==> config.mk <==
export PLATFORM = asap7
export DESIGN_NAME = execute_stage
export DESIGN_NICKNAME = d
export VERILOG_FILES = /design/src/rtl/exec_pkg.sv /design/src/rtl/alu_core.sv /design/src/rtl/execute_stage.sv
export SDC_FILE = /design/constraint.sdc
export NUM_CORES = 1
export LEC_CHECK = 0
export ABC_CLOCK_PERIOD_IN_PS = 2070
export BUFFER_PORTS_ARGS = -buffer_cell BUFx3_ASAP7_75t_R
export CORE_AREA = 0.5 0.5 19.4 19.6
export CORNER = WC
export CTS_BUF_LIST = BUFx4_ASAP7_75t_R BUFx8_ASAP7_75t_R
export CTS_CLUSTER_SIZE = 25
export DETAILED_ROUTE_END_ITERATION = 8
export DIE_AREA = 0 0 19.9 20.1
export PLACE_DENSITY = 0.83
export SYNTH_ARGS = -nofsm -noshare
export SYNTH_HDL_FRONTEND = slang
export SYNTH_SLANG_ARGS = --single-unit
==> constraint.sdc <==
# times in ps, capacitances in fF
create_clock -name clk -period 2070 [get_ports clk]
set_input_delay 517.5 -clock clk [delete_from_list [all_inputs] [get_ports clk]]
set_output_delay 517.5 -clock clk [all_outputs]
set_load 0.5 [all_outputs]
==> src/rtl/exec_pkg.sv <==
// Shared encodings for the RV32 execute stage: ALU ops, forward selects,
// result-source selects and the iterative-multiplier state enum.
package exec_pkg;

    localparam logic [2:0] ALU_ADD = 3'b000;
    localparam logic [2:0] ALU_SUB = 3'b001;
    localparam logic [2:0] ALU_AND = 3'b010;
    localparam logic [2:0] ALU_OR  = 3'b011;
    localparam logic [2:0] ALU_SLT = 3'b101;
    localparam logic [2:0] ALU_MUL = 3'b111;

    localparam logic [1:0] FWD_RD  = 2'b00;
    localparam logic [1:0] FWD_WB  = 2'b01;
    localparam logic [1:0] FWD_MEM = 2'b10;

    localparam logic [1:0] RES_ALU = 2'b00;
    localparam logic [1:0] RES_MEM = 2'b01;
    localparam logic [1:0] RES_PC4 = 2'b10;

    typedef enum logic [1:0] {
        ST_IDLE = 2'b00,
        ST_MUL  = 2'b01,
        ST_DONE = 2'b10
    } mul_state_e;

endpackage

==> src/rtl/alu_core.sv <==
// Combinational single-cycle ALU: add, sub, and, or, signed slt, plus zero flag.
module alu_core
    import exec_pkg::*;
#(
    parameter int XLEN = 32
) (
    input  logic [XLEN-1:0] a_i,
    input  logic [XLEN-1:0] b_i,
    input  logic [2:0]      op_i,
    output logic [XLEN-1:0] result_o,
    output logic            zero_o
);

    logic slt_s;

    // Result select; unused opcodes (including mul) produce zero here.
    always_comb begin
        slt_s    = ($signed(a_i) < $signed(b_i));
        result_o = '0;
        case (op_i)
            ALU_ADD: result_o = a_i + b_i;
            ALU_SUB: result_o = a_i - b_i;
            ALU_AND: result_o = a_i & b_i;
            ALU_OR:  result_o = a_i | b_i;
            ALU_SLT: result_o = {{(XLEN-1){1'b0}}, slt_s};
            default: result_o = '0;
        endcase
    end

    assign zero_o = (result_o == '0);

endmodule

==> src/rtl/execute_stage.sv <==
// RV32 execute stage: operand forwarding, ALU, branch resolution and the E/M register.
// Define EXEC_MUL_EN to add the iterative shift-add multiplier (op 111) with stall request.
module execute_stage
    import exec_pkg::*;
#(
    parameter int PC_W = 5,
    parameter int XLEN = 32
) (
    input  logic            clk,
    input  logic            reset,
    input  logic [XLEN-1:0] RD1E,
    input  logic [XLEN-1:0] RD2E,
    input  logic [PC_W-1:0] PCE,
    input  logic [PC_W-1:0] PCPlus4E,
    input  logic [4:0]      RdE,
    input  logic [XLEN-1:0] ImmExtE,
    input  logic            RegWriteE,
    input  logic            MemWriteE,
    input  logic            JumpE,
    input  logic            BranchE,
    input  logic            ALUSrcE,
    input  logic [1:0]      ResultSrcE,
    input  logic [2:0]      ALUControlE,
    input  logic [1:0]      ForwardAE,
    input  logic [1:0]      ForwardBE,
    input  logic [XLEN-1:0] ResultW,
    output logic [XLEN-1:0] ALUResultM,
    output logic [XLEN-1:0] WriteDataM,
    output logic [4:0]      RdM,
    output logic [PC_W-1:0] PCPlus4M,
    output logic            RegWriteM,
    output logic            MemWriteM,
    output logic [1:0]      ResultSrcM,
    output logic            PCSrcE,
    output logic [PC_W-1:0] PCTargetE,
    output logic            BusyE
);

    logic [XLEN-1:0] src_a_s;
    logic [XLEN-1:0] write_data_s;
    logic [XLEN-1:0] src_b_s;
    logic [XLEN-1:0] alu_res_s;
    logic [XLEN-1:0] ex_res_s;
    logic            zero_s;
    logic            busy_s;

    logic [XLEN-1:0] alu_result_q, alu_result_d;
    logic [XLEN-1:0] write_data_q, write_data_d;
    logic [4:0]      rd_q, rd_d;
    logic [PC_W-1:0] pc_plus4_q, pc_plus4_d;
    logic            reg_write_q, reg_write_d;
    logic            mem_write_q, mem_write_d;
    logic [1:0]      result_src_q, result_src_d;

    // Operand forwarding; encoding 11 falls back to the register operand.
    always_comb begin
        case (ForwardAE)
            FWD_WB:  src_a_s = ResultW;
            FWD_MEM: src_a_s = alu_result_q;
            default: src_a_s = RD1E;
        endcase
        case (ForwardBE)
            FWD_WB:  write_data_s = ResultW;
            FWD_MEM: write_data_s = alu_result_q;
            default: write_data_s = RD2E;
        endcase
        if (ALUSrcE) begin
            src_b_s = ImmExtE;
        end else begin
            src_b_s = write_data_s;
        end
    end

    alu_core #(.XLEN(XLEN)) u_alu (
        .a_i      (src_a_s),
        .b_i      (src_b_s),
        .op_i     (ALUControlE),
        .result_o (alu_res_s),
        .zero_o   (zero_s)
    );

    assign PCSrcE    = JumpE | (BranchE & zero_s);
    assign PCTargetE = PCE + ImmExtE[PC_W-1:0];
    assign BusyE     = busy_s;

`ifdef EXEC_MUL_EN
    localparam int CNT_W = $clog2(XLEN);
    localparam logic [CNT_W-1:0] LAST_STEP = CNT_W'(XLEN - 1);

    mul_state_e      state_q, state_d;
    logic [XLEN-1:0] mcand_q, mcand_d;
    logic [XLEN-1:0] mplier_q, mplier_d;
    logic [XLEN-1:0] acc_q, acc_d;
    logic [CNT_W-1:0] cnt_q, cnt_d;

    // Multiplier sequencing: operands captured at issue, one shift-add per MUL cycle.
    always_comb begin
        state_d  = state_q;
        mcand_d  = mcand_q;
        mplier_d = mplier_q;
        acc_d    = acc_q;
        cnt_d    = cnt_q;
        busy_s   = 1'b0;
        ex_res_s = alu_res_s;
        case (state_q)
            ST_IDLE: begin
                if ((ALUControlE == ALU_MUL) && !reset) begin
                    busy_s   = 1'b1;
                    state_d  = ST_MUL;
                    mcand_d  = src_a_s;
                    mplier_d = src_b_s;
                    acc_d    = '0;
                    cnt_d    = '0;
                end else begin
                    state_d = ST_IDLE;
                end
            end
            ST_MUL: begin
                busy_s = 1'b1;
                if (mplier_q[0]) begin
                    acc_d = acc_q + mcand_q;
                end else begin
                    acc_d = acc_q;
                end
                mcand_d  = mcand_q << 1;
                mplier_d = mplier_q >> 1;
                cnt_d    = cnt_q + CNT_W'(1);
                if (cnt_q == LAST_STEP) begin
                    state_d = ST_DONE;
                end else begin
                    state_d = ST_MUL;
                end
            end
            ST_DONE: begin
                // E still holds the mul; hand the product to M and do not reissue.
                ex_res_s = acc_q;
                state_d  = ST_IDLE;
            end
            default: begin
                state_d = ST_IDLE;
            end
        endcase
    end

    // Multiplier state registers.
    always_ff @(posedge clk or posedge reset) begin
        if (reset) begin
            state_q  <= ST_IDLE;
            mcand_q  <= '0;
            mplier_q <= '0;
            acc_q    <= '0;
            cnt_q    <= '0;
        end else begin
            state_q  <= state_d;
            mcand_q  <= mcand_d;
            mplier_q <= mplier_d;
            acc_q    <= acc_d;
            cnt_q    <= cnt_d;
        end
    end
`else
    assign busy_s   = 1'b0;
    assign ex_res_s = alu_res_s;
`endif

    // E/M next value: a bubble while the stage is stalled.
    always_comb begin
        if (busy_s) begin
            alu_result_d = '0;
            write_data_d = '0;
            rd_d         = 5'd0;
            pc_plus4_d   = '0;
            reg_write_d  = 1'b0;
            mem_write_d  = 1'b0;
            result_src_d = RES_ALU;
        end else begin
            alu_result_d = ex_res_s;
            write_data_d = write_data_s;
            rd_d         = RdE;
            pc_plus4_d   = PCPlus4E;
            reg_write_d  = RegWriteE;
            mem_write_d  = MemWriteE;
            result_src_d = ResultSrcE;
        end
    end

    // E/M pipeline register.
    always_ff @(posedge clk or posedge reset) begin
        if (reset) begin
            alu_result_q <= '0;
            write_data_q <= '0;
            rd_q         <= 5'd0;
            pc_plus4_q   <= '0;
            reg_write_q  <= 1'b0;
            mem_write_q  <= 1'b0;
            result_src_q <= 2'b00;
        end else begin
            alu_result_q <= alu_result_d;
            write_data_q <= write_data_d;
            rd_q         <= rd_d;
            pc_plus4_q   <= pc_plus4_d;
            reg_write_q  <= reg_write_d;
            mem_write_q  <= mem_write_d;
            result_src_q <= result_src_d;
        end
    end

    assign ALUResultM = alu_result_q;
    assign WriteDataM = write_data_q;
    assign RdM        = rd_q;
    assign PCPlus4M   = pc_plus4_q;
    assign RegWriteM  = reg_write_q;
    assign MemWriteM  = mem_write_q;
    assign ResultSrcM = result_src_q;

endmodule

==> asap7_excerpts/config.mk <==
# Some lines of asap7/config.mk
# The design's config.mk overrides what is set with ?=.
export DONT_USE_CELLS          = *x1p*_ASAP7* *xp*_ASAP7*
export DONT_USE_CELLS          += SDF* ICG*
export IO_PLACER_H             ?= M4
export IO_PLACER_V             ?= M5
export PLACE_DENSITY ?= 0.60
export MIN_ROUTING_LAYER       ?= M2
export MIN_CLK_ROUTING_LAYER   ?= M4
export MAX_ROUTING_LAYER       ?= M7
==> asap7_excerpts/tech.lef <==
# Some lines of asap7/lef/asap7_tech_1x_201209.lef
LAYER M2
  TYPE ROUTING ;
  DIRECTION HORIZONTAL ;
  WIDTH 0.018 ;
  PITCH 0.045 0.036 ;
END M2
LAYER M3
  TYPE ROUTING ;
  DIRECTION VERTICAL ;
  PITCH 0.036 ;
  WIDTH 0.018 ;
END M3
LAYER M4
  TYPE ROUTING ;
  DIRECTION HORIZONTAL ;
  PITCH 0.048 ;
  WIDTH 0.024 ;
END M4
LAYER M5
  TYPE ROUTING ;
  DIRECTION VERTICAL ;
  PITCH 0.048 ;
  WIDTH 0.024 ;
END M5
LAYER M6
  TYPE ROUTING ;
  DIRECTION HORIZONTAL ;
  PITCH 0.064 ;
  WIDTH 0.032 ;
END M6
LAYER M7
  TYPE ROUTING ;
  DIRECTION VERTICAL ;
  PITCH 0.064 ;
  WIDTH 0.032 ;
  TYPE ROUTING ;
  DIRECTION VERTICAL ;
END M7
# Some lines of asap7/lef/asap7sc7p5t_28_R_1x_220121a.lef
SITE asap7sc7p5t
  CLASS CORE ;
  SIZE 0.054 BY 0.270 ;
END asap7sc7p5t
==> asap7_excerpts/setRC.tcl <==
# Some lines of asap7/setRC.tcl
# kohm/um and fF/um, for estimates until the routed wires are extracted.
set_layer_rc -layer M2 -resistance 4.62311E-02 -capacitance 1.84542E-01
set_layer_rc -layer M3 -resistance 3.63251E-02 -capacitance 1.53955E-01
set_layer_rc -layer M4 -resistance 2.03083E-02 -capacitance 1.89434E-01
set_layer_rc -layer M5 -resistance 1.93005E-02 -capacitance 1.71593E-01
set_layer_rc -layer M6 -resistance 1.18619E-02 -capacitance 1.76146E-01
set_layer_rc -layer M7 -resistance 1.25311E-02 -capacitance 1.47030E-01
set_wire_rc -signal -resistance 3.23151E-02 -capacitance 1.73323E-01
set_wire_rc -clock -resistance 5.13971E-02 -capacitance 1.44549E-01
==> asap7_excerpts/cells.lib <==
/* Parts of the Liberty data used for synthesis and timing (excerpt, values as in the source). It
   holds, for a selection of cell families, the type with the most instances after synthesis of the
   first run. It also covers part of the worst setup path after synthesis of the first run. Delay
   tables are given for some arcs of that path, cut to the rows and columns near its slews and
   loads. Where several tables fit an arc's edges, the slowest sets its delay; tables that set no
   delay on this path are left out. Units and nominal conditions, the same in each file, are given
   once. Everything else is left out. */
/* asap7/lib/NLDM/asap7sc7p5t_AO_RVT_SS_nldm_211120.lib.gz */
library (asap7sc7p5t_AO_RVT_SS_nldm_211120) {
  delay_model : table_lookup;
  capacitive_load_unit (1,ff);
  leakage_power_unit : "1pW";
  time_unit : "1ps";
  voltage_unit : "1V";
  nom_temperature : 100;
  nom_voltage : 0.63;
  operating_conditions (PVT_0P63V_100C) {
    process : 1;
    temperature : 100;
    voltage : 0.63;
  }
  lu_table_template (delay_template_7x7_x1) {
    variable_1 : input_net_transition;
    variable_2 : total_output_net_capacitance;
  }
  cell (AO21x1_ASAP7_75t_R) {
    area : 0.08748;
    leakage_power () {
      value : 1595.57;
    }
    pin (Y) {
      direction : output;
      function : "(A1 * A2) + (B)";
      max_capacitance : 46.08;
    }
    pin (A1) {
      direction : input;
      capacitance : 0.514506;
    }
    pin (A2) {
      direction : input;
      capacitance : 0.528252;
    }
    pin (B) {
      direction : input;
      capacitance : 0.529141;
    }
  }
  cell (AO31x2_ASAP7_75t_R) {
    area : 0.23328;
    pin (Y) {
      direction : output;
      function : "(A1 * A2 * A3) + (B)";
      max_capacitance : 92.16;
      timing () {
        related_pin : "A3";
        timing_sense : positive_unate;
        timing_type : combinational;
        cell_fall (delay_template_7x7_x1) {
          index_1 ("10, 20");
          index_2 ("1.44, 2.88");
          values ( \
            "31.2387, 35.9049", \
            "33.8315, 38.491" \
          );
        }
      }
    }
    pin (A1) {
      direction : input;
      capacitance : 1.02485;
    }
    pin (A2) {
      direction : input;
      capacitance : 0.952211;
    }
    pin (A3) {
      direction : input;
      capacitance : 0.942882;
    }
    pin (B) {
      direction : input;
      capacitance : 0.85922;
    }
  }
}
/* asap7/lib/NLDM/asap7sc7p5t_INVBUF_RVT_SS_nldm_220122.lib.gz */
library (asap7sc7p5t_INVBUF_RVT_SS_nldm_211120) {
  lu_table_template (delay_template_7x7_x1) {
    variable_1 : input_net_transition;
    variable_2 : total_output_net_capacitance;
  }
  cell (BUFx6f_ASAP7_75t_R) {
    area : 0.1458;
    pin (Y) {
      direction : output;
      function : "A";
      max_capacitance : 184.32;
      timing () {
        related_pin : "A";
        timing_sense : positive_unate;
        timing_type : combinational;
        cell_fall (delay_template_7x7_x1) {
          index_1 ("5, 10");
          index_2 ("5.76, 11.52");
          values ( \
            "26.8166, 32.4494", \
            "28.6431, 34.2268" \
          );
        }
      }
    }
    pin (A) {
      direction : input;
      capacitance : 1.11924;
    }
  }
  cell (INVx1_ASAP7_75t_R) {
    area : 0.04374;
    leakage_power () {
      value : 707.158;
    }
    pin (Y) {
      direction : output;
      function : "!A";
      max_capacitance : 46.08;
    }
    pin (A) {
      direction : input;
      capacitance : 0.578766;
    }
  }
  cell (INVx2_ASAP7_75t_R) {
    area : 0.05832;
    pin (Y) {
      direction : output;
      function : "!A";
      max_capacitance : 92.16;
      timing () {
        related_pin : "A";
        timing_sense : negative_unate;
        timing_type : combinational;
        cell_rise (delay_template_7x7_x1) {
          index_1 ("20, 40");
          index_2 ("1.44, 2.88");
          values ( \
            "14.43, 19.3887", \
            "19.1038, 26.0429" \
          );
        }
      }
    }
    pin (A) {
      direction : input;
      capacitance : 1.10936;
    }
  }
}
/* asap7/lib/NLDM/asap7sc7p5t_SIMPLE_RVT_SS_nldm_211120.lib.gz */
library (asap7sc7p5t_SIMPLE_RVT_SS_nldm_211120) {
  lu_table_template (delay_template_7x7_x1) {
    variable_1 : input_net_transition;
    variable_2 : total_output_net_capacitance;
  }
  cell (AND2x2_ASAP7_75t_R) {
    area : 0.08748;
    leakage_power () {
      value : 2258.46;
    }
    pin (Y) {
      direction : output;
      function : "(A * B)";
      max_capacitance : 92.16;
    }
    pin (A) {
      direction : input;
      capacitance : 0.447496;
    }
    pin (B) {
      direction : input;
      capacitance : 0.490388;
    }
  }
  cell (AND5x1_ASAP7_75t_R) {
    area : 0.11664;
    pin (Y) {
      direction : output;
      function : "(A * B * C * D * E)";
      max_capacitance : 368.64;
      timing () {
        related_pin : "D";
        timing_sense : positive_unate;
        timing_type : combinational;
        cell_rise (delay_template_7x7_x1) {
          index_1 ("10, 20, 40");
          index_2 ("5.76, 11.52, 23.04");
          values ( \
            "92.2063, 129.976, 203.894", \
            "94.3421, 132.114, 206.036", \
            "97.9564, 135.735, 209.671" \
          );
        }
      }
    }
    pin (A) {
      direction : input;
      capacitance : 0.481024;
    }
    pin (B) {
      direction : input;
      capacitance : 0.433086;
    }
    pin (C) {
      direction : input;
      capacitance : 0.431762;
    }
    pin (D) {
      direction : input;
      capacitance : 0.431474;
    }
    pin (E) {
      direction : input;
      capacitance : 0.469494;
    }
  }
  cell (FAx1_ASAP7_75t_R) {
    area : 0.20412;
    pin (CON) {
      direction : output;
      function : "(!A * !B) + (!A * !CI) + (!B * !CI)";
      max_capacitance : 46.08;
      timing () {
        related_pin : "A";
        timing_sense : negative_unate;
        timing_type : combinational;
        when : "(B * !CI)";
        cell_rise (delay_template_7x7_x1) {
          index_1 ("20, 40");
          index_2 ("0.72, 1.44, 2.88");
          values ( \
            "33.7142, 43.0608, 61.5018", \
            "39.079, 48.4331, 66.912" \
          );
        }
      }
    }
    pin (SN) {
      direction : output;
      function : "(A * B * !CI) + (A * !B * CI) + (!A * B * CI) + (!A * !B * !CI)";
      max_capacitance : 46.08;
    }
    pin (A) {
      direction : input;
      capacitance : 1.68142;
    }
    pin (B) {
      direction : input;
      capacitance : 1.83977;
    }
    pin (CI) {
      direction : input;
      capacitance : 1.3961;
    }
  }
  cell (NAND2x1_ASAP7_75t_R) {
    area : 0.08748;
    leakage_power () {
      value : 1019.9;
    }
    pin (Y) {
      direction : output;
      function : "(!A) + (!B)";
      max_capacitance : 46.08;
      timing () {
        related_pin : "A";
        timing_sense : negative_unate;
        timing_type : combinational;
        cell_rise (delay_template_7x7_x1) {
          index_1 ("20, 40");
          index_2 ("2.88, 5.76");
          values ( \
            "34.5319, 53.1347", \
            "42.1174, 60.3528" \
          );
        }
      }
    }
    pin (A) {
      direction : input;
      capacitance : 0.924899;
    }
    pin (B) {
      direction : input;
      capacitance : 0.924444;
    }
  }
  cell (OR2x2_ASAP7_75t_R) {
    area : 0.08748;
    pin (Y) {
      direction : output;
      function : "(A) + (B)";
      max_capacitance : 92.16;
      timing () {
        related_pin : "A";
        timing_sense : positive_unate;
        timing_type : combinational;
        cell_rise (delay_template_7x7_x1) {
          index_1 ("20, 40, 80");
          index_2 ("1.44, 2.88");
          values ( \
            "32.0433, 37.4156", \
            "39.2447, 44.5833", \
            "50.5285, 55.9877" \
          );
        }
      }
    }
    pin (A) {
      direction : input;
      capacitance : 0.473034;
    }
    pin (B) {
      direction : input;
      capacitance : 0.486821;
    }
  }
}
### Word-level counts from Yosys, hierarchy flattened

Cells that the tools add are included.
W data, S select, Z words.

| operators by class | value |
|---|---|
| add/subtract/negate cells | 3 |
| $lt $le $gt $ge | 1 |
| equality and inequality tests | 8 |
| multiplexer cells | 4 |
| bitwise operators | 4 |
| reductions and logical operators | 2 |

Operators by type and width:

| operator | number |
|---|---|
| $pmux W32 S5 | 1 |
| $pmux W32 S2 | 2 |
| $add A32 B32 Y32 | 1 |
| $and A32 B32 Y32 | 1 |
| $logic_not A32 Y1 | 1 |
| $lt A32 B32 Y1 | 1 |
| $mux W32 | 1 |
| $or A32 B32 Y32 | 1 |
| $sub A32 B32 Y32 | 1 |
| $eq A3 B2 Y1 const B | 2 |
| $add A5 B5 Y5 | 1 |
| $eq A2 B1 Y1 const B | 2 |
| $eq A2 B2 Y1 const B | 2 |
| $eq A3 B1 Y1 const B | 1 |
| $eq A3 B3 Y1 const B | 1 |
| $logic_not A3 Y1 | 1 |
| $and A1 B1 Y1 | 1 |
| $or A1 B1 Y1 | 1 |

| storage, ports and cells | value |
|---|---|
| register bits after elaboration | 78 |
| input port bits | 159 |
| output and inout bits | 85 |
| logic and storage cells | 29 |

### Logic depth before layout (Yosys ltp)

Gate-level depths: netlist of the first run.

| depth | value |
|---|---|
| depth in word-level cells | 8 |
| depth in mapped cells | 29 |
| gate-level depth less buffers | 26 |

### By module

A second synthesis of the first run with hierarchy kept.

| second synthesis, totals | value |
|---|---|
| cell total of the unflattened synthesis | 1614 |
| area, all modules | 179.903 sq um |

Modules (own cells, without submodules):

| module | instances | cells an instance | area an instance (sq um) |
|---|---|---|---|
| alu_core | 1 | 871 | 92.787 |
| execute_stage | 1 | 743 | 87.116 |

### Worst setup path after synthesis of the first run

No wires, ideal clock.

| path | value |
|---|---|
| path type | input to output |
| start point | input ForwardAE[1] |
| end point | output PCSrcE |
| arrival | 1710.2 ps |
| data required time | 1552.5 ps |
| setup slack | -157.7 ps |
| cell stages on the path | 29 |
| cell sequence | BUFx6f > INVx2 > BUFx3 > BUFx3 > BUFx3 > NAND2x1 > AO31x2 > OR3x1 > NAND2x1 > AND2x2 > AO221x1 > OR2x2 > AO21x1 > AND2x2 > MAJx2 > AOI21x1 > MAJx2 > MAJx2 > FAx1 > OR4x1 > OA21x2 > AND5x1 > AND5x1 > OA211x2 > AND4x1 > AND5x1 > AND5x1 > AND5x1 > AO31x2 |

| on the way | value |
|---|---|
| word-level cells in the longest chain between the ends | 7 |

RTL lines:

| item | line | RTL |
|---|---|---|
| start, declared | execute_stage.sv:24 | `input logic [1:0] ForwardAE,` |
| $eq A2 B2 Y1 / $eq A2 B1 Y1 (equally long branches) | execute_stage.sv:57 | `case (ForwardAE)` |
| $pmux W32 S2 * | execute_stage.sv:57 |  |
| $sub A32 B32 Y32, or another cell as far along | alu_core.sv:22 | `ALU_SUB: result_o = a_i - b_i;` |
| $pmux W32 S5 * | alu_core.sv:20 | `case (op_i)` |
| $logic_not A32 Y1 * | alu_core.sv:30 | `assign zero_o = (result_o == '0);` |
| $and A1 B1 Y1 * | execute_stage.sv:82 | `assign PCSrcE = JumpE \| (BranchE & zero_s);` |
| $or A1 B1 Y1 * | execute_stage.sv:82 |  |
| end, declared | execute_stage.sv:34 | `output logic PCSrcE,` |

Every way passes the cells marked *; elsewhere a longest branch is shown, timed or not.

### Worst setup path in the final report of the first run

| path | value |
|---|---|
| start point | input ForwardBE[1] |
| end point | output PCSrcE |

| on the way | value |
|---|---|
| word-level cells in the longest chain between the ends | 8 |

RTL lines:

| item | line | RTL |
|---|---|---|
| start, declared | execute_stage.sv:25 | `input logic [1:0] ForwardBE,` |
| $eq A2 B2 Y1 / $eq A2 B1 Y1 (equally long branches) | execute_stage.sv:62 | `case (ForwardBE)` |
| $pmux W32 S2 * | execute_stage.sv:62 |  |
| $mux W32 * | execute_stage.sv:67 | `if (ALUSrcE) begin` |
| $sub A32 B32 Y32, or another cell as far along | alu_core.sv:22 |  |
| $pmux W32 S5 * | alu_core.sv:20 |  |
| $logic_not A32 Y1 * | alu_core.sv:30 |  |
| $and A1 B1 Y1 * | execute_stage.sv:82 |  |
| $or A1 B1 Y1 * | execute_stage.sv:82 |  |

Marks and branches as above.

### The excerpt's cells in the synthesized netlist of the first run

Cells by type:

| library cell | number | area of all instances (sq um) |
|---|---|---|
| NAND2x1 | 202 | 17.671 |
| INVx1 | 165 | 7.217 |
| AND2x2 | 95 | 8.311 |
| AO21x1 | 82 | 7.173 |
| OR2x2 | 63 | 5.511 |
| AO31x2 | 28 | 6.532 |
| BUFx6f | 13 | 1.895 |
| FAx1 | 6 | 1.225 |
| AND5x1 | 6 | 0.700 |
| INVx2 | 1 | 0.058 |
| other types (43) | 943 | 132.955 |
| all cells | 1604 | 189.248 |

### Slew, load and delay along the worst setup path after synthesis of the first run

No wires, ideal clock.

| launch | value |
|---|---|
| path type | input to output |
| arrival at the input port | 517.5 ps |

Arcs:

| library cell | arc | edge in and out | input slew (ps) | fanout | output load (fF) | arc delay (ps) | output arrival (ps) |
|---|---|---|---|---|---|---|---|
| BUFx6f | A->Y | fall->fall | 0.0 | 10 | 8.30 | 27.5 | 545.0 |
| INVx2 | A->Y | fall->rise | 21.2 | 2 | 1.71 | 15.6 | 560.6 |
| BUFx3 | A->Y | rise->rise | 17.9 | 10 | 7.95 | 41.6 | 602.2 |
| BUFx3 | A->Y | rise->rise | 43.6 | 10 | 7.21 | 48.4 | 650.6 |
| BUFx3 | A->Y | rise->rise | 40.6 | 10 | 7.13 | 47.4 | 698.0 |
| NAND2x1 | A->Y | rise->fall | 40.1 | 1 | 0.94 | 19.6 | 717.6 |
| AO31x2 | A3->Y | fall->fall | 17.5 | 4 | 2.85 | 37.7 | 755.3 |
| OR3x1 | A->Y | fall->fall | 21.0 | 4 | 2.41 | 55.1 | 810.5 |
| NAND2x1 | A->Y | fall->rise | 35.7 | 8 | 5.64 | 58.1 | 868.5 |
| AND2x2 | B->Y | rise->rise | 91.7 | 4 | 1.98 | 52.4 | 920.9 |
| AO221x1 | A1->Y | rise->rise | 24.7 | 2 | 0.99 | 46.1 | 967.0 |
| OR2x2 | A->Y | rise->rise | 25.1 | 1 | 0.53 | 30.5 | 997.4 |
| [... 5 more ...] | - | - | - | - | - | - | - |
| MAJx2 | C->Y | fall->fall | 16.5 | 1 | 1.68 | 45.4 | 1199.1 |
| FAx1 | A->CON | fall->rise | 20.3 | 1 | 0.55 | 31.7 | 1230.8 |
| OR4x1 | A->Y | rise->rise | 55.1 | 1 | 0.53 | 31.8 | 1262.5 |
| OA21x2 | B->Y | rise->rise | 15.6 | 2 | 1.01 | 32.4 | 1294.9 |
| AND5x1 | D->Y | rise->rise | 16.4 | 1 | 0.47 | 58.9 | 1353.8 |
| AND5x1 | E->Y | rise->rise | 22.2 | 1 | 0.36 | 59.8 | 1413.6 |
| OA211x2 | B->Y | rise->rise | 20.9 | 1 | 0.53 | 39.0 | 1452.6 |
| AND4x1 | D->Y | rise->rise | 16.6 | 1 | 0.43 | 43.2 | 1495.8 |
| AND5x1 | D->Y | rise->rise | 19.2 | 1 | 0.43 | 59.2 | 1555.0 |
| AND5x1 | D->Y | rise->rise | 21.6 | 1 | 0.43 | 59.7 | 1614.7 |
| AND5x1 | D->Y | rise->rise | 21.5 | 1 | 0.95 | 63.1 | 1677.8 |
| AO31x2 | A2->Y | rise->rise | 28.6 | 1 | 0.50 | 32.4 | 1710.2 |

| end of the path | value |
|---|---|
| arrival | 1710.2 ps |
| data required time | 1552.5 ps |
| setup slack | -157.7 ps |

==> results of run 1 <==
==> placed cells by master (no fill, tap or decap), drive strengths merged, types with 12 or more instances in the layout <==
| master | netlist | final |
|---|---|---|
| NAND2 | 202 | 202 |
| AO221 | 15 | 15 |
| BUF | 103 | 677 |
| OA31 | 25 | 25 |
| MAJ | 61 | 61 |
| NOR2 | 65 | 65 |
| AND4 | 24 | 24 |
| AND3 | 48 | 48 |
| OR2 | 63 | 63 |
| OR3 | 55 | 55 |
| AO31 | 28 | 28 |
| INV | 169 | 174 |
| AOI21 | 64 | 64 |
| AO21 | 82 | 82 |
| NAND3 | 12 | 12 |
| OR4 | 26 | 26 |
| NOR3 | 21 | 21 |
| AO32 | 28 | 28 |
| OAI21 | 77 | 77 |
| TIEHI | 1 | 78 |
| DFFASRHQN | 78 | 78 |
| AOI211 | 19 | 19 |
| OA211 | 52 | 52 |
| AO211 | 18 | 18 |
| XNOR2 | 34 | 34 |
| OA21 | 77 | 77 |
| AND2 | 97 | 97 |
==> state kept, by name, indices dropped and copies added (netlist names) <==
register,count
MemWriteM,1
WriteDataM,32
RdM,5
RegWriteM,1
PCPlus4M,5
ALUResultM,32
ResultSrcM,2
==> worst max-delay path: cells and delay by family <==
kind	cells	cell delay [ps]
buffers and inverters	4	121
AO/OA/AOI/OAI	10	333
adder cells (fa/ha/maj)	5	226
AND/OR/NAND/NOR	10	495
==> power breakdown <==
part           switching, µW  internal [µW]
registers               2.09           34.3
logic                   81.4           79.0
clock network           15.9           8.07
total                   99.4            121
==> logic make-up after synthesis <==
family / Yosys count
DFF: 78
buffers and inverters: 272
xor gates and xnor gates: 39
and+or+nand+nor: 622
adders and majority gates: 67
other: 2
AOI/OAI and AO/OA: 524
==> per-stage QoR <==
stage	instance area [µm²]	setup slack, ps	power (µW)	std cells
finish	246.9	-147.7	223.4	2404
global route	246.9	-163.0	228.9	2404
CTS	246.9	-121.3	220.1	2404
detailed placement	240.8	-182.1	194.4	2367
global placement	240.8	-162.8	192.3	2367
floorplan	193.6	-79.08	149.0	1681
==> area by class of cell <==
cell class                 count  area share (%)
clock buffer                   9          0.3721
clock inverter                 7          0.6260
inverter                     169           3.106
multi-input combinational   1252           57.92
sequential                    78           11.98
tap                          140           1.654
tie                           79           1.400
timing repair buffer         668           22.88
timing repair inverter         2         0.06496
==> per-layer routing <==
layer / global-route usage, % / share of wire (%) / vias to the layer above
M7: 0 / 0 / -
M6: 0 / 0 / 0
M5: 6.975 / 6.4 / 2
M4: 3.768 / 14 / 341
M3: 41.22 / 53 / 1812
M2: 35.06 / 27 / 9996
M1: - / - / 6884
==> path summary, 6_finish.rpt <==
path | from | to | slack [ps] | depth (start not counted)
worst max-delay path | ForwardBE[1] | PCSrcE | -148 | 29
worst min-delay path | ALUResultM[29]$_DFF_PP0_ | WriteDataM[29]$_DFF_PP0_ | 153 | 3
worst max register to register | ALUResultM[0]$_DFF_PP0_ | ALUResultM[28]$_DFF_PP0_ | 1145 | 18
worst min register to register | ALUResultM[29]$_DFF_PP0_ | WriteDataM[29]$_DFF_PP0_ | 153 | 3
max in group asynchronous | reset | ALUResultM[1]$_DFF_PP0_ | 1415 | 3
min in group asynchronous | reset | ALUResultM[19]$_DFF_PP0_ | 446 | 2
==> repair_timing <==
| item | CTS | global route |
|---|---|---|
| pin swaps | 18 | 1 |
| endpoints found under the setup margin | 1 | 1 |
| resized for setup | 54 | 0 |
| hold buffers | 0 | 0 |
| setup buffers | 15 | 0 |
| cloned | 6 | 0 |
==> results_dict.tcl, run 1 <==
set metrics [dict create \
    status "finished, violations left" \
    violations "negative setup slack" \
    wl_m4_um 836 \
    die_w_um 19.90 \
    slew_headroom_pct 24.02 \
    max_freq_mhz 450.9 \
    routed_via_density 7.918 \
    setup_viol 1 \
    hold_path.class "reg2reg" \
    clockBufferDepth 2 \
    first_global_vias 17500 \
    tritoncts "built" \
    grt_pass1_wl_um 9071 \
    htree_levels 3 \
    hold_viol 0 \
    slowest_delay_ps 65 \
    post-route-util_pct 69.31 \
    path_class "in2out" \
    setup_slack_ps -147.7 \
    synth_cell_types 53 \
    synthSimpleGateAreaFrac_pct 30.78 \
    globalRouteOverflowTotal 0 \
    dieArea_um2 400.0 \
    antenna_cells 0 \
    multiInputGateArea_um2 143.0 \
    ys_ff_latch 78 \
    cts_root_buf "BUFx4" \
    clk_pin_slew_ps 51 \
    drv_cap 0 \
    seq_area_frac_synth_pct 15.62 \
    vdd_ir_drop_max_mv 0.4497 \
    cts.sinks 78 \
    area_growth_pct 30.45 \
    drt_wl_total_um 6088 \
    ant_nets 0 \
    yosys.area.top_type "DFFASRHQNx1" \
    synth-compound-area-share_pct 36.36 \
    p_per_area_mw_per_mm2 904.9 \
    grt_max_degree 43 \
    cp.arrival_ps 1700 \
    wl_per_cell_um 2.532 \
    placementRows 70 \
    clkLatencyLatePin_ps 103 \
    synth_cells 1604 \
    wl_m2_um 1633 \
    worst_path_most_repeated_cell "AND5x1" \
    tightest_slew_ps 243.1 \
    synth_ff_type "DFFASRHQNx1" \
    fin_crit_ps 2218 \
    synth_commonest_cells "NAND2x1, INVx1, AND2x2" \
    nets 2424 \
    core_um2 356.2 \
    route.vias.total 19040 \
    die_h_um 20.10 \
    grt_usage_pct 18.06 \
    worst_setup_path_start_kind "input pin" \
    drive_gt1_share_pct 51.28 \
    crit_path_end_kind "output port" \
    rsz0062_at_grt "true" \
    synthAdderAreaFrac_pct 4.877 \
    io_buffers 242 \
    ios 244 \
    synth_comb_area_leader "compound AO/OA/AOI/OAI gates" \
    final.fill_count 1561 \
    numCtsBuffers 9 \
    avgSynthCellArea_um2 0.1180 \
    routabilityCongestion 0.6511 \
    period_share_pct 107.1 \
    drc 0 \
    m3_length_um 3230 \
    netlist.area_leader.share_pct 15.62 \
    place_hpwl_um 4902 \
    yosys_warnings 1 \
    cp_data_required_time_ps 1553 \
    skew_ps 9.397 \
    yosysMostFrequentCell "NAND2x1" \
    seqCellArea_um2 29.57 \
    fin_hold_ws_ps 153.0 \
    drt-initial-drc-count 419 \
    start_util_pct 53.13 \
    slew_viol_final 0 \
    syn-cell-area_um2 189.2 \
    synth-xor-area-share_pct 3.344 \
    slowest_stage "AND5x1" \
    path_max_fanout 8 \
    power_leakage_uw 2.621 \
    ys_async_sr_fraction_pct 100.0 \
    first_pass_iters 4 \
    synth_area_leaders "DFFASRHQNx1, NAND2x1, OAI21x1" \
    setup_tns_ps -147.7 \
]
Note: power is estimated with default switching activity, not from simulation.
==> run 2: changes to the inputs <==
Settings changed: ABC_CLOCK_PERIOD_IN_PS 2070 to 2170, CORE_AREA 0.5 0.5 19.4 19.6 to 0.5 0.5 19.2 19.4, DIE_AREA 0 0 19.9 20.1 to 0 0 19.7 19.9, PLACE_DENSITY 0.83 to 0.82.
Clock period 2070 ps to 2170 ps, I/O delays scaled along.
==> results_dict.tcl, run 2 (same netlist as run 1, synthesis figures left out) <==
set metrics [dict create \
    hold_path.class "reg2reg" \
    first_pass_iters 6 \
    start_util_pct 54.53 \
    setup_viol 1 \
    die_w_um 19.70 \
    hold_viol 0 \
    cts.sinks 78 \
    io_buffers 242 \
    status "finished, violations left" \
    final_common_cell "BUFx2" \
    first_global_vias 17920 \
    grt_usage_pct 19.41 \
    dieArea_um2 392.0 \
    cp.arrival_ps 1718 \
    place_hpwl_um 4900 \
    clk_pin_slew_ps 47 \
    routed_via_density 8.143 \
    final_cell_mix "BUFx2, BUFx3, NAND2x1" \
    period_share_pct 104.2 \
    route.vias.total 19730 \
    final.fill_count 1522 \
    dp_slack_ps -111.1 \
    cp_data_required_time_ps 1628 \
    drt-initial-drc-count 442 \
    antenna_cells 0 \
    whs_endpoint "WriteDataM[29]$_DFF_PP0_" \
    holdPathStages 3 \
    path_class "in2out" \
    power_leakage_uw 2.678 \
    htree_levels 3 \
    slew_headroom_pct 19.05 \
    wl_m4_um 947 \
    seqCellArea_um2 29.57 \
    reg2reg_depth 18 \
    hold_start "ALUResultM[29]$_DFF_PP0_" \
    rsz0062_at_grt "true" \
    drc 0 \
    grt_pass1_wl_um 9445 \
    clkLatencyLatePin_ps 103 \
    setup_slack_ps -90.27 \
    ios 244 \
    vdd_ir_drop_max_mv 0.4009 \
    r2r_setup_slack_ps 1243 \
    tightest_slew_ps 259.0 \
    core_um2 347.1 \
    placementRows 69 \
    m3_length_um 3519 \
    slowest_delay_ps 66 \
    drv_cap 0 \
    skew_ps 9.717 \
    p_per_area_mw_per_mm2 870.7 \
    nets 2445 \
    area_growth_pct 31.92 \
    cts_root_buf "BUFx4" \
    ant_nets 0 \
    numCtsBuffers 9 \
    tritoncts "built" \
    slew_viol_final 0 \
    worst_path_most_repeated_cell "AND5x1" \
    slowest_stage "AND5x1" \
    worst_setup_path_start_kind "input pin" \
    cts_hold_buf 0 \
    clockBufferDepth 2 \
    fin_hold_ws_ps 161.4 \
    setup_tns_ps -90.27 \
    grt_max_degree 52 \
    r2r_end "ALUResultM[28]$_DFF_PP0_" \
    wl_m2_um 1672 \
    fin_crit_ps 2260 \
    crit_path_end_kind "output port" \
    drive_gt1_share_pct 51.82 \
    r2r_start "ALUResultM[0]$_DFF_PP0_" \
    routabilityCongestion 0.6523 \
    multiInputGateArea_um2 143.2 \
    path_max_fanout 6 \
    wl_per_cell_um 2.709 \
    max_freq_mhz 442.4 \
    globalRouteOverflowTotal 0 \
    drt_wl_total_um 6564 \
    die_h_um 19.90 \
    violations "negative setup slack" \
    post-route-util_pct 71.93 \
]
==> run 2: critical path: cells and delay by family <==
family,cells,cell delay [ps]
AOI/OAI and AO/OA,12,413
buffers and inverters,4,117
and+or+nand+nor,9,462
adders and majority gates,4,177
==> run 2: worst max-delay path by stage <==
stage,cells after the start,slack (ps),start,endpoint
after floorplan,28,-29,ForwardBE[1],PCSrcE
after global placement,28,-104,ForwardBE[1],PCSrcE
after detailed placement,28,-111,ForwardBE[1],PCSrcE
after CTS,29,-63,ForwardBE[1],PCSrcE
after global routing,29,-117,ForwardBE[1],PCSrcE
final,29,-90,ForwardBE[1],PCSrcE
==> run 2: area by class of cell <==
class                      count  area share (%)
sequential                    78           11.84
tap                          138           1.612
clock inverter                 7          0.5431
inverter                     169           3.101
timing repair buffer         690           23.78
multi-input combinational   1253           57.37
clock buffer                   9          0.3679
tie                           79           1.384
==> run 2: repair_timing <==
action / in CTS / in global routing
pin swaps: 44 / 21
setup buffers: 28 / 18
setup endpoints to repair: 1 / 1
resized for setup: 73 / 5
cloned: 10 / 2
==> run 2: stage by stage <==
stage	power, µW	instances	cell area [µm²]
2_1_floorplan	142.2	1681	193.6
3_3_place_gp	183.1	2349	239.5
3_5_place_dp	185.0	2349	239.5
4_1_cts	211.2	2403	247.9
5_1_grt	222.3	2423	249.7
6_report	217.4	2423	249.7
==> run 2: where the power goes <==
part	switching (µW)	internal (µW)
Combinational	79.5	76.7
Sequential	2.16	32.8
Clock	15.8	7.77
==> run 2: metal layers <==
layer	vias up	share of wire [%]	GRT usage (%)
M1	6925	-	-
M2	10360	25	36.65
M3	2049	54	44.67
M4	392	14	4.393
M5	8	6.3	7.928
M6	0	0.11	0
M7	-	0	0
==> run 3: changes to the inputs <==
Settings changed: CORE_AREA 0.5 0.5 19.2 19.4 to 0.5 0.5 25.8 26, DIE_AREA 0 0 19.7 19.9 to 0 0 26.3 26.5, PLACE_DENSITY 0.82 to 0.52.
==> results_dict.tcl, run 3 (same netlist as run 1, synthesis figures left out) <==
set metrics [dict create \
    drive_gt1_share_pct 51.63 \
    p_switching_uw 95.73 \
    antenna_cells 0 \
    status "finished, violations left" \
    die_h_um 26.50 \
    nets 2436 \
    whs_endpoint "WriteDataM[31]$_DFF_PP0_" \
    pwr-share-comb_pct 71.1 \
    slowest_delay_ps 68 \
    holdPathStages 3 \
    internal-power_uw 121.7 \
    area_growth_pct 33.06 \
    core_um2 640.0 \
    grt_pass1_wl_um 9660 \
    first_global_vias 16970 \
    ios 244 \
    clkPwrFrac_pct 13.0 \
    placed_cell_area_um2 243.3 \
    slowest_stage "AND5x1" \
    crit_path_end_kind "output port" \
    cp_data_required_time_ps 1628 \
    drv_cap 0 \
    slew_viol_final 0 \
    path_class "in2out" \
    io_buffers 242 \
    wl_per_cell_um 2.644 \
    tritoncts "built" \
    vdd_ir_drop_max_mv 0.3391 \
    hold_viol 0 \
    top_layer_used "M5" \
    drt_wl_total_um 6642 \
    rsz0062_at_grt "true" \
    dp_slack_ps -170.6 \
    r2r_setup_slack_ps 1237 \
    grt_usage_pct 11.28 \
    r2r_start "ALUResultM[0]$_DFF_PP0_" \
    place_hpwl_um 5595 \
    fin_crit_ps 2282 \
    start_util_pct 29.57 \
    numCtsBuffers 9 \
    r2r_end "ALUResultM[0]$_DFF_PP0_" \
    cts.sinks 78 \
    final_cell_mix "BUFx2, BUFx3, NAND2x1" \
    critPathBufInv 4 \
    routabilityCongestion 0.6018 \
    final_common_cell "BUFx2" \
    setup_tns_ps -111.5 \
    violations "negative setup slack" \
    setup_slack_ps -111.5 \
    path_max_fanout 8 \
    p_per_area_mw_per_mm2 874.2 \
    cpLargestDelayFamily "simple AND/OR/NAND/NOR gates" \
    clk_pin_slew_ps 30 \
    p_seq_share_pct 15.9 \
    placementRows 94 \
    skew_ps 5.882 \
    tightest_slew_ps 222.3 \
    post-route-util_pct 39.34 \
    max_freq_mhz 438.3 \
    ant_nets 0 \
    globalRouteOverflowTotal 0 \
    reg2reg_depth 20 \
    wl_m2_um 2378 \
    dieArea_um2 697.0 \
    htree_levels 3 \
    routed_via_density 7.364 \
    drc 0 \
    m3_length_um 3646 \
    stdcell_area_um2 251.8 \
    cts_hold_buf 0 \
    worst_path_most_repeated_cell "AND5x1" \
    worst_setup_path_start_kind "input pin" \
    clkLatencyLatePin_ps 86 \
    period_share_pct 105.1 \
    slew_headroom_pct 30.54 \
    hold_start "ALUResultM[31]$_DFF_PP0_" \
    first_pass_iters 4 \
    wl_m4_um 505 \
    route.vias.total 18500 \
    drt-initial-drc-count 304 \
    clockBufferDepth 2 \
    setup_viol 1 \
    fin_hold_ws_ps 162.7 \
    swShare_pct 43.49 \
    cts_root_buf "BUFx8" \
    hold_path.class "reg2reg" \
    cp.arrival_ps 1739 \
    die_w_um 26.30 \
    power_leakage_uw 2.665 \
    grt_max_degree 50 \
]
## run 3: timing repair
action / in CTS / in global routing
endpoints found under the setup margin: 1 / 1
pin swaps: 37 / 21
setup buffers: 25 / 6
gates cloned: 3 / 0
resized for setup: 46 / 12
endpoints found under the hold margin: 0 / 0
## run 3: how the worst max path moves through the flow
stage                            start      to  slack (ps)  depth (start not counted)
after floorplan           ForwardBE[1]  PCSrcE         -29                         28
after global placement    ForwardBE[1]  PCSrcE        -156                         29
after detailed placement  ForwardBE[1]  PCSrcE        -171                         28
after CTS                 ForwardBE[1]  PCSrcE        -107                         29
after global routing      ForwardBE[1]  PCSrcE        -148                         30
final                     ForwardBE[1]  PCSrcE        -112                         29
## run 3: through the flow
stage          power, µW  instances
2_1_floorplan      142.2       1681
5_1_grt            228.0       2512
4_1_cts            219.3       2506
3_3_place_gp       187.1       2462
3_5_place_dp       187.8       2462
6_report           220.1       2512
## run 3: area by class of cell
cell class / count / area, µm²
Fill cell: 3386 / 388.2
Multi-Input combinational cell: 1252 / 143.1
Timing Repair Buffer: 682 / 58.16
Sequential cell: 78 / 29.57
Inverter: 169 / 7.684
Tap cell: 236 / 6.882
Tie cell: 79 / 3.455
Clock buffer: 9 / 1.575
Clock inverter: 7 / 1.400
## run 3: routing by layer
metal  track usage (%)  vias up
M2               23.51    10430
M5               1.435        0
M1                   -     6906
M6                   0        0
M7                   0        -
M3               26.41     1027
M4               2.511      138
## run 3: power by group through the flow
stage / logic, µW / clock network (µW) / registers (µW)
after CTS: 155 / 29.1 / 35.1
after global placement: 151 / 0 / 35.7
after detailed placement: 152 / 0 / 35.7
after global routing: 163 / 30.2 / 35.2
final: 157 / 28.5 / 35.0
after floorplan: 107 / 0 / 35.2
## run 3: worst reg2reg max path, stage by stage (launching register included)
cell and delay (ps):
DFFASRHQNx1 88, INVx1 48, NAND2x1 26, OA211x2 65, OR3x1 54, MAJx2 49, OA211x2 55, OA21x2 45
AO21x1 42, AO21x1 42, AND2x2 38, MAJx2 42, AOI21x1 20, MAJx2 35, MAJx2 36, FAx1 46
OR4x1 69, OA21x2 32, BUFx2 30, BUFx2 28, INVx1 17
